**src/rtl/led_frame_sequencer.sv**
```systemverilog
// Frame sequencer for the LED image-fetch path: walks one face's pixel addresses,
// waits out the fetch latency, hands GRB words to the serializer, then holds the latch gap.
module led_frame_sequencer #(
  parameter int unsigned TOTAL_LEDS    = 1024,
  parameter int unsigned NUM_FACES     = 8,
  parameter int unsigned FETCH_LATENCY = 4,
  parameter int unsigned LATCH_CYCLES  = 28000,
  localparam int unsigned FACE_W = (NUM_FACES > 1) ? $clog2(NUM_FACES) : 1,
  localparam int unsigned ADDR_W = (NUM_FACES * TOTAL_LEDS > 1) ? $clog2(NUM_FACES * TOTAL_LEDS) : 1
) (
  input  logic              clk,
  input  logic              rst,
  input  logic              frame_start,
  input  logic [FACE_W-1:0] face_req,
  input  logic              face_req_valid,
  output logic [ADDR_W-1:0] pixel_addr,
  input  logic [23:0]       fetch_grb,
  output logic [23:0]       led_data,
  output logic              led_valid,
  input  logic              led_ready,
  output logic [FACE_W-1:0] active_face,
  output logic              busy,
  output logic              frame_done,
  output logic              frame_overrun
);

  localparam int unsigned PIX_W   = (TOTAL_LEDS > 1) ? $clog2(TOTAL_LEDS) : 1;
  localparam int unsigned CNT_MAX = (FETCH_LATENCY > LATCH_CYCLES) ? FETCH_LATENCY : LATCH_CYCLES;
  localparam int unsigned CNT_W   = $clog2(CNT_MAX + 1);

  typedef enum logic [1:0] {
    ST_IDLE  = 2'd0,
    ST_FETCH = 2'd1,
    ST_SEND  = 2'd2,
    ST_LATCH = 2'd3
  } state_e;

  state_e            state_q, state_d;
  logic [PIX_W-1:0]  pixel_q, pixel_d;
  logic [CNT_W-1:0]  cnt_q, cnt_d;
  logic [ADDR_W-1:0] pixel_addr_q, pixel_addr_d;
  logic [23:0]       led_data_q, led_data_d;
  logic              led_valid_q, led_valid_d;
  logic [FACE_W-1:0] active_face_q, active_face_d;
  logic [FACE_W-1:0] pending_face_q, pending_face_d;
  logic              busy_q, busy_d;
  logic              frame_done_q, frame_done_d;
  logic              frame_overrun_q, frame_overrun_d;
  logic [FACE_W-1:0] face_raw_c;
  logic [FACE_W-1:0] face_sel_c;

  // A same-cycle request bypasses pending_face; out-of-range faces fall back to face 0.
  always_comb begin
    face_raw_c = face_req_valid ? face_req : pending_face_q;
    face_sel_c = face_raw_c;
    if (32'(face_raw_c) >= NUM_FACES) begin
      face_sel_c = '0;
    end
  end

  always_comb begin
    state_d         = state_q;
    pixel_d         = pixel_q;
    cnt_d           = cnt_q;
    pixel_addr_d    = pixel_addr_q;
    led_data_d      = led_data_q;
    led_valid_d     = led_valid_q;
    active_face_d   = active_face_q;
    pending_face_d  = face_req_valid ? face_req : pending_face_q;
    frame_overrun_d = frame_start && (state_q != ST_IDLE);

    case (state_q)
      ST_IDLE: begin
        if (frame_start) begin
          active_face_d = face_sel_c;
          pixel_d       = '0;
          pixel_addr_d  = ADDR_W'(32'(face_sel_c) * TOTAL_LEDS);
          cnt_d         = '0;
          state_d       = ST_FETCH;
        end
      end
      ST_FETCH: begin
        // Address has been stable for FETCH_LATENCY cycles on the final edge.
        if (cnt_q == CNT_W'(FETCH_LATENCY)) begin
          led_data_d  = fetch_grb;
          led_valid_d = 1'b1;
          state_d     = ST_SEND;
        end else begin
          cnt_d = cnt_q + CNT_W'(1);
        end
      end
      ST_SEND: begin
        if (led_valid_q && led_ready) begin
          led_valid_d = 1'b0;
          cnt_d       = '0;
          if (pixel_q == PIX_W'(TOTAL_LEDS - 1)) begin
            state_d = ST_LATCH;
          end else begin
            pixel_d      = pixel_q + PIX_W'(1);
            pixel_addr_d = pixel_addr_q + ADDR_W'(1);
            state_d      = ST_FETCH;
          end
        end
      end
      ST_LATCH: begin
        if (cnt_q == CNT_W'(LATCH_CYCLES - 1)) begin
          state_d = ST_IDLE;
        end else begin
          cnt_d = cnt_q + CNT_W'(1);
        end
      end
      default: state_d = ST_IDLE;
    endcase

    busy_d = (state_d != ST_IDLE);
    // frame_done is high during the last LATCH cycle, while still busy.
    frame_done_d = (state_d == ST_LATCH) && (cnt_d == CNT_W'(LATCH_CYCLES - 1));
  end

  always_ff @(posedge clk or negedge rst) begin
    if (!rst) begin
      state_q         <= ST_IDLE;
      pixel_q         <= '0;
      cnt_q           <= '0;
      pixel_addr_q    <= '0;
      led_data_q      <= '0;
      led_valid_q     <= 1'b0;
      active_face_q   <= '0;
      pending_face_q  <= '0;
      busy_q          <= 1'b0;
      frame_done_q    <= 1'b0;
      frame_overrun_q <= 1'b0;
    end else begin
      state_q         <= state_d;
      pixel_q         <= pixel_d;
      cnt_q           <= cnt_d;
      pixel_addr_q    <= pixel_addr_d;
      led_data_q      <= led_data_d;
      led_valid_q     <= led_valid_d;
      active_face_q   <= active_face_d;
      pending_face_q  <= pending_face_d;
      busy_q          <= busy_d;
      frame_done_q    <= frame_done_d;
      frame_overrun_q <= frame_overrun_d;
    end
  end

  assign pixel_addr    = pixel_addr_q;
  assign led_data      = led_data_q;
  assign led_valid     = led_valid_q;
  assign active_face   = active_face_q;
  assign busy          = busy_q;
  assign frame_done    = frame_done_q;
  assign frame_overrun = frame_overrun_q;

endmodule

```
**config.mk**
```make
export PLATFORM = ihp-sg13g2
export DESIGN_NAME = led_frame_sequencer
export DESIGN_NICKNAME = d
export VERILOG_FILES = /design/src/rtl/led_frame_sequencer.sv
export SDC_FILE = /design/constraint.sdc
export NUM_CORES = 1
export LEC_CHECK = 0
export ABC_AREA = 1
export BUFFER_PORTS_ARGS = -buffer_cell sg13g2_buf_2
export CORE_ASPECT_RATIO = 1.5
export CORE_MARGIN = 18
export CORE_UTILIZATION = 55
export DETAILED_ROUTE_END_ITERATION = 6
export PLACE_DENSITY = 0.93
export SLEW_MARGIN = 40
export SYNTH_ARGS = -nofsm -noshare
export SYNTH_HDL_FRONTEND = slang
export SYNTH_SLANG_ARGS = --single-unit
```
**constraint.sdc**
```tcl
create_clock -name clk -period 1.55 [get_ports clk]
set_input_delay 0 -clock clk [delete_from_list [all_inputs] [get_ports clk]]
set_output_delay 0 -clock clk [all_outputs]
set_load 0.01 [all_outputs]
```
==> results of run 1 <==
## registers in the layout, summed over array words and instances, names as in the netlist
register        count
led_data           24
cnt_q              15
pixel_addr         13
pixel_q            10
active_face         3
pending_face_q      3
state_q             2
busy                1
frame_done          1
frame_overrun       1
led_valid           1
## synthesized netlist by cell type, types with 2 or more instances
master,instances,area (um2)
sg13g2_buf_1,3,21.8
sg13g2_nor3_1,6,54.4
sg13g2_nand4_1,10,109
sg13g2_nand2_2,7,76.2
sg13g2_xnor2_1,2,29.0
sg13g2_nor2_2,12,131
sg13g2_nor2_1,30,218
sg13g2_mux2_1,28,508
sg13g2_o21ai_1,16,145
sg13g2_nand2b_1,5,45.4
sg13g2_buf_8,2,47.2
sg13g2_inv_1,41,223
sg13g2_nand2_1,69,501
sg13g2_buf_2,2,18.1
sg13g2_a21oi_1,28,254
sg13g2_nand3_1,24,218
sg13g2_nor3_2,3,49.0
sg13g2_dfrbpq_1,74,3630
## through the flow
stage | hold WS (ns) | std cells | cell area, um2 | utilization [%]
global placement | 0.177 | 470 | 7180 | 64.0
global route | 0.0636 | 556 | 8600 | 76.6
floorplan | 0.0970 | 368 | 6340 | -
detailed placement | 0.180 | 470 | 7180 | 64.0
finish | 0.0859 | 556 | 8600 | 76.6
CTS | 0.00189 | 530 | 8200 | 73.1
## cell families after synthesis
kind of cell           Yosys count
AND/OR/NAND/NOR                169
flip-flops                      74
buffers and inverters           49
AO/OA/AOI/OAI                   45
multiplexers                    28
XOR/XNOR                         3
## layout make-up
class | count | share of cell area (%)
Sequential cell | 74 | 42.4
Clock buffer | 17 | 4.56
Multi-Input combinational cell | 245 | 29.5
Timing Repair Buffer | 172 | 20.4
Inverter | 42 | 2.87
Clock inverter | 6 | 0.380
## layout by cell type, fill, tap and decap left out, types with 16 or more instances in the layout
cell,count
sg13g2_a21oi_1,21
sg13g2_buf_1,50
sg13g2_buf_2,85
sg13g2_buf_8,18
sg13g2_dfrbpq_1,65
sg13g2_dlygate4sd3_1,34
sg13g2_inv_1,44
sg13g2_mux2_1,28
sg13g2_nand2_1,56
sg13g2_nand2_2,20
sg13g2_nand3_1,24
sg13g2_nor2_1,26
sg13g2_nor2_2,16
sg13g2_o21ai_1,16
## power groups by stage
| stage | clock, mW | combinational, mW | sequential, mW |
|---|---|---|---|
| detailed placement | 0 | 0.121 | 2.55 |
| CTS | 1.31 | 0.178 | 2.53 |
| finish | 1.34 | 0.186 | 2.53 |
| floorplan | 0 | 0.0248 | 2.56 |
| global placement | 0 | 0.115 | 2.55 |
| global route | 1.42 | 0.197 | 2.53 |
## timing repair
item | in CTS | in global routing
cloned | 0 | 0
setup endpoints to repair | 21 | 47
hold endpoints to repair | 34 | 0
hold buffers | 34 | 0
setup buffers | 3 | 26
gates resized for setup | 4 | 55
pin swaps | 2 | 30
## critical path: cells and delay by family, from the launching register on
family | cells | cell delay (ns)
buffers and inverters | 2 | 0.25
AOI/OAI and AO/OA | 1 | 0.06
DFF | 1 | 0.20
and+or+nand+nor | 10 | 1.04
## final timing paths
| path | from | endpoint |
|---|---|---|
| max | pixel_q[0] | pixel_addr[9] |
| max in group asynchronous | rst | led_data[23] |
| min | led_ready | led_valid |
| min reg2reg | pixel_addr[4] | pixel_addr[4] |
| max reg2reg | pixel_q[0] | pixel_addr[9] |
| min in group asynchronous | rst | pixel_q[6] |
## per-layer routing
layer | track usage (%) | vias to the layer above | routed length [um]
Metal4 | 1.55 | 19 | 2600
Metal2 | 30.9 | 1773 | 9270
Metal1 | - | 1643 | -
Metal5 | 0 | - | 47
Metal3 | 11.4 | 339 | 5860
==> impl_metrics.json, run 1 <==
{
  "first_global_vias": 3247,
  "clockRootBuffer": "sg13g2_buf_4",
  "synth-seq-area-share_pct": 57.2,
  "gp_weighted_congestion": 0.527,
  "crit_arrival_ns": 1.89,
  "antenna_left": 0,
  "swShare_pct": 15.8,
  "first_pass_iters": 5,
  "cts_buffers": 17,
  "chipHeight_um": 168,
  "rrSetupSlack_ns": -0.13,
  "worstPathCellList": "nand3_1, nor2_2, nand2_2, nor2_2, nand2_2, nor2_2, nand4_1, buf_4, nand2_2, nor2_2, buf_2, nand4_1, o21ai_1",
  "power.total_mw": 4.06,
  "switching_power_mw": 0.641,
  "worst_slew_margin_rel_pct": 90.2,
  "vias_per_cell": 6.79,
  "place_ws_ns": -0.101,
  "critical_path.slowest_cell": "sg13g2_dfrbpq_2",
  "power_frac_seq_pct": 62.4,
  "power_per_cell_area_nw_per_um2": 472,
  "fraction_of_final_layout_cells_with_drive_strength_greater_than_1_pct": 30.6,
  "timing.max_cap.violations": 0,
  "multi_input_area_um2": 2530,
  "nNetsFinal": 584,
  "floorplan.core_area_um2": 11200,
  "cts-htree-levels": 4,
  "min_period_ns": 1.68,
  "synth-compound-area-share_pct": 6.47,
  "timing.final.setup_violations": 23,
  "gr-usage-all-layers_pct": 10.2,
  "worst_r2r_path_depth": 13,
  "leakage_nw": 247,
  "final.setup_skew_ns": 0.00736,
  "final.period_utilization_pct": 108,
  "power.clock.fraction_pct": 33.0,
  "worst_path_largest_cell_delay_ns": 0.20,
  "postRouteWirelength_mm": 17.8,
  "failed_checks": "max-fanout violations, negative setup slack",
  "dp.final_hpwl_mm": 9.91,
  "clock_latency_ns": 0.34,
  "cts_clk_pin_slew_worst_paths_ns": 0.04,
  "run_status": "finished with violations",
  "die_w_um": 124,
  "yosys-mux-area-fraction_pct": 8.01,
  "critPathCaptureType": "flop",
  "regArea_um2": 3640,
  "global_route_wire_length_before_repair_mm": 23.4,
  "synth.ff_latch_count": 74,
  "taps": 0,
  "mappedNetlistNets": 400,
  "cts_tree": "built",
  "worstHoldPathType": "in -> reg",
  "final-max-slew-violation-count": 0,
  "antennaDiodeCount": 0,
  "power.share.combinational_pct": 4.6,
  "synth-warning-count": 1,
  "setup_repair_after_global_routing_missed_its_margin": "true",
  "drc": 0,
  "layout-area-overhead-vs-synth_pct": 35.6,
  "synth_xor_area_share_pct": 0.687,
  "power.ir.vdd_worst_mv": 7.37,
  "synth_top_flop_cell": "sg13g2_dfrbpq_1",
  "detailedRoute.firstIterationViolations": 366,
  "ios": 76,
  "synth_area_per_cell_um2": 17.2,
  "synth_comb_area_leader": "simple AND/OR/NAND/NOR gates",
  "nFillCells": 400,
  "worstSetupStartpointType": "flop",
  "p_int_mw": 3.42,
  "synthesized_area_fraction_occupied_by_and_or_nand_nor_cells_pct": 22.7,
  "number_of_max_fanout_violations_in_the_final_report": 1,
  "starting_density_pct": 56.5,
  "whs_path_depth": 5,
  "achievable-frequency_mhz": 596,
  "cts_num_sinks": 74,
  "die-area_um2": 20700,
  "buffer_ports.inserted": 75,
  "antenna_found_initial": 0,
  "setup_slack_of_the_critical_path_after_layout_ns": -0.129,
  "final_hold_viol_count": 0,
  "criticalPathCategory": "reg -> reg",
  "worst_path_most_repeated_cell": "sg13g2_nor2_2",
  "tns_ns": -1.74,
  "route.vias.total": 3774,
  "max_fo_critical_path": 5,
  "synthesis.instances": 368,
  "netlist_area_um2": 6340,
  "worst-slew-pin-transition_ns": 0.247,
  "crit_required_ns": 1.76,
  "rows": 34,
  "ys_types": 24,
  "wl_per_cell_um": 32.0,
  "overflow_left_after_global_routing": 0,
  "max_root_sink_buffers": 2,
  "maximum_number_of_pins_on_one_net_before_global_route_repair": 17
}
No activity file was read; power rests on OpenSTA's default activity.
==> run 2: changes to the inputs <==
--- a/config.mk
+++ b/config.mk
@@ -12,6 +12,7 @@
 export CORE_UTILIZATION = 55
 export DETAILED_ROUTE_END_ITERATION = 6
 export PLACE_DENSITY = 0.93
+export RECOVER_POWER = 50
 export SLEW_MARGIN = 40
 export SYNTH_ARGS = -nofsm -noshare
 export SYNTH_HDL_FRONTEND = slang
==> impl_metrics.json, run 2 (synthesis results as in run 1) <==
{
  "run_status": "finished with violations",
  "failed_checks": "max-fanout violations, negative setup slack",
  "power.ir.vdd_worst_mv": 7.39,
  "wl_per_cell_um": 31.8,
  "power_per_cell_area_nw_per_um2": 475,
  "starting_density_pct": 56.5,
  "antenna_left": 0,
  "worstHoldPathType": "in -> reg",
  "critPathCaptureType": "flop",
  "final.setup_skew_ns": 0.00639,
  "worstSetupStartpointType": "flop",
  "max_root_sink_buffers": 2,
  "buffer_ports.inserted": 75,
  "maximum_number_of_pins_on_one_net_before_global_route_repair": 17,
  "cts_buffers": 17,
  "nFillCells": 431,
  "timing.critical_path.buf_inv": 2,
  "cts_num_sinks": 74,
  "ios": 76,
  "worst-path-stages": 13,
  "worst_r2r_path_depth": 13,
  "clock_latency_ns": 0.34,
  "hold-worst-slack_ns": 0.0887,
  "achievable-frequency_mhz": 592,
  "antennaDiodeCount": 0,
  "crit_required_ns": 1.76,
  "power.total_mw": 4.05,
  "place_ws_ns": -0.101,
  "worst_path_largest_cell_delay_ns": 0.21,
  "global_route_wire_length_before_repair_mm": 23.4,
  "layout-area-overhead-vs-synth_pct": 34.4,
  "final_hold_viol_count": 0,
  "clockRootBuffer": "sg13g2_buf_4",
  "floorplan.core_area_um2": 11200,
  "chipHeight_um": 168,
  "tns_ns": -1.94,
  "setup_repair_after_global_routing_missed_its_margin": "true",
  "gp_weighted_congestion": 0.527,
  "whs_path_depth": 5,
  "first_global_vias": 3247,
  "cts_tree": "built",
  "drc": 0,
  "die_w_um": 124,
  "timing.final.setup_violations": 23,
  "worstPathCellList": "nand3_1, nor2_2, nand2_2, nor2_2, nand2_2, nor2_2, nand4_1, buf_4, nand2_2, nor2_2, buf_2, nand4_1, o21ai_1",
  "postRouteWirelength_mm": 17.7,
  "layout.core_utilization_pct": 75.9,
  "final-max-slew-violation-count": 0,
  "min_period_ns": 1.69,
  "delay_heaviest_family_cp": "simple AND/OR/NAND/NOR gates",
  "crit_arrival_ns": 1.90,
  "timing.max_cap.violations": 0,
  "dp.final_hpwl_mm": 9.91,
  "criticalPathCategory": "reg -> reg",
  "gr-usage-all-layers_pct": 10.2,
  "rows": 34,
  "overflow_left_after_global_routing": 0,
  "max_fo_critical_path": 5,
  "largest_reg_flops": 24,
  "worst_slew_margin_rel_pct": 90.2,
  "antenna_found_initial": 0,
  "leakage_nw": 245,
  "cts_clk_pin_slew_worst_paths_ns": 0.04,
  "layout.cells.most_common": "sg13g2_buf_1",
  "highest_count_cells_in_the_layout_ignoring_fill_and_taps": "sg13g2_buf_1 (92), sg13g2_dfrbpq_1 (65), sg13g2_nand2_1 (56)",
  "final.period_utilization_pct": 109,
  "vias_per_cell": 6.74,
  "taps": 0,
  "worst_path_most_repeated_cell": "sg13g2_nor2_2",
  "first_pass_iters": 5,
  "number_of_max_fanout_violations_in_the_final_report": 1,
  "route.vias.total": 3749,
  "setup_slack_of_the_critical_path_after_layout_ns": -0.140,
  "worst-slew-pin-transition_ns": 0.247,
  "cts-htree-levels": 4,
  "critical_path.slowest_cell": "sg13g2_dfrbpq_2",
  "fraction_of_final_layout_cells_with_drive_strength_greater_than_1_pct": 23.0,
  "nNetsFinal": 584,
  "die-area_um2": 20700,
  "detailedRoute.firstIterationViolations": 349
}
## run 2: changes by cell type in the layout (fill, tap and decap cells not counted)
cell / change
sg13g2_buf_1: +42
sg13g2_buf_2: -42
## run 2: layout make-up
| class | count | area (um2) | share of cell area, % |
|---|---|---|---|
| inverter | 42 | 247 | 2.90 |
| multi-input combinational | 245 | 2530 | 29.7 |
| clock buffer | 17 | 392 | 4.60 |
| clock inverter | 6 | 32.7 | 0.383 |
| sequential | 74 | 3640 | 42.7 |
| timing repair buffer | 172 | 1670 | 19.7 |
## run 2: tightest hold or removal path, stage by stage
cell             delay [ns]
sg13g2_buf_2           0.06
sg13g2_nand2_1         0.06
sg13g2_nand2b_1        0.11
sg13g2_nand2_1         0.06
sg13g2_nand2_1         0.06
## run 2: timing repair
action                                  CTS  global route
endpoints found under the setup margin   21            47
pin swaps                                 2            30
gates resized for setup                   4            55
hold endpoints to repair                 34             0
hold buffers                             34             0
setup buffers                             3            26
## run 2: report_power, final
| group | internal, mW | switching, mW |
|---|---|---|
| Sequential | 2.52 | 0.0141 |
| Combinational | 0.102 | 0.0771 |
| Clock | 0.789 | 0.544 |
| Total | 3.41 | 0.636 |
## run 2: per-stage QoR
step	cells	cell area (um2)
3_3_place_gp	470	7180
5_1_grt	556	8520
6_report	556	8520
2_1_floorplan	368	6340
3_5_place_dp	470	7180
4_1_cts	530	8200
## run 2: worst paths after layout
kind,from,endpoint,slack (ns)
min in group asynchronous,rst,pixel_q[7],0.36
min reg2reg,pixel_addr[4],pixel_addr[4],0.31
max,pixel_q[0],pixel_addr[9],-0.14
max reg2reg,pixel_q[0],pixel_addr[9],-0.14
min,led_ready,led_valid,0.09
max in group asynchronous,rst,led_data[23],0.61
## run 2: layer usage
layer	GRT usage, %	wire length, um	vias up
Metal5	0	97	-
Metal3	11.4	5760	343
Metal1	-	-	1644
Metal4	1.55	2580	30
Metal2	30.9	9240	1732
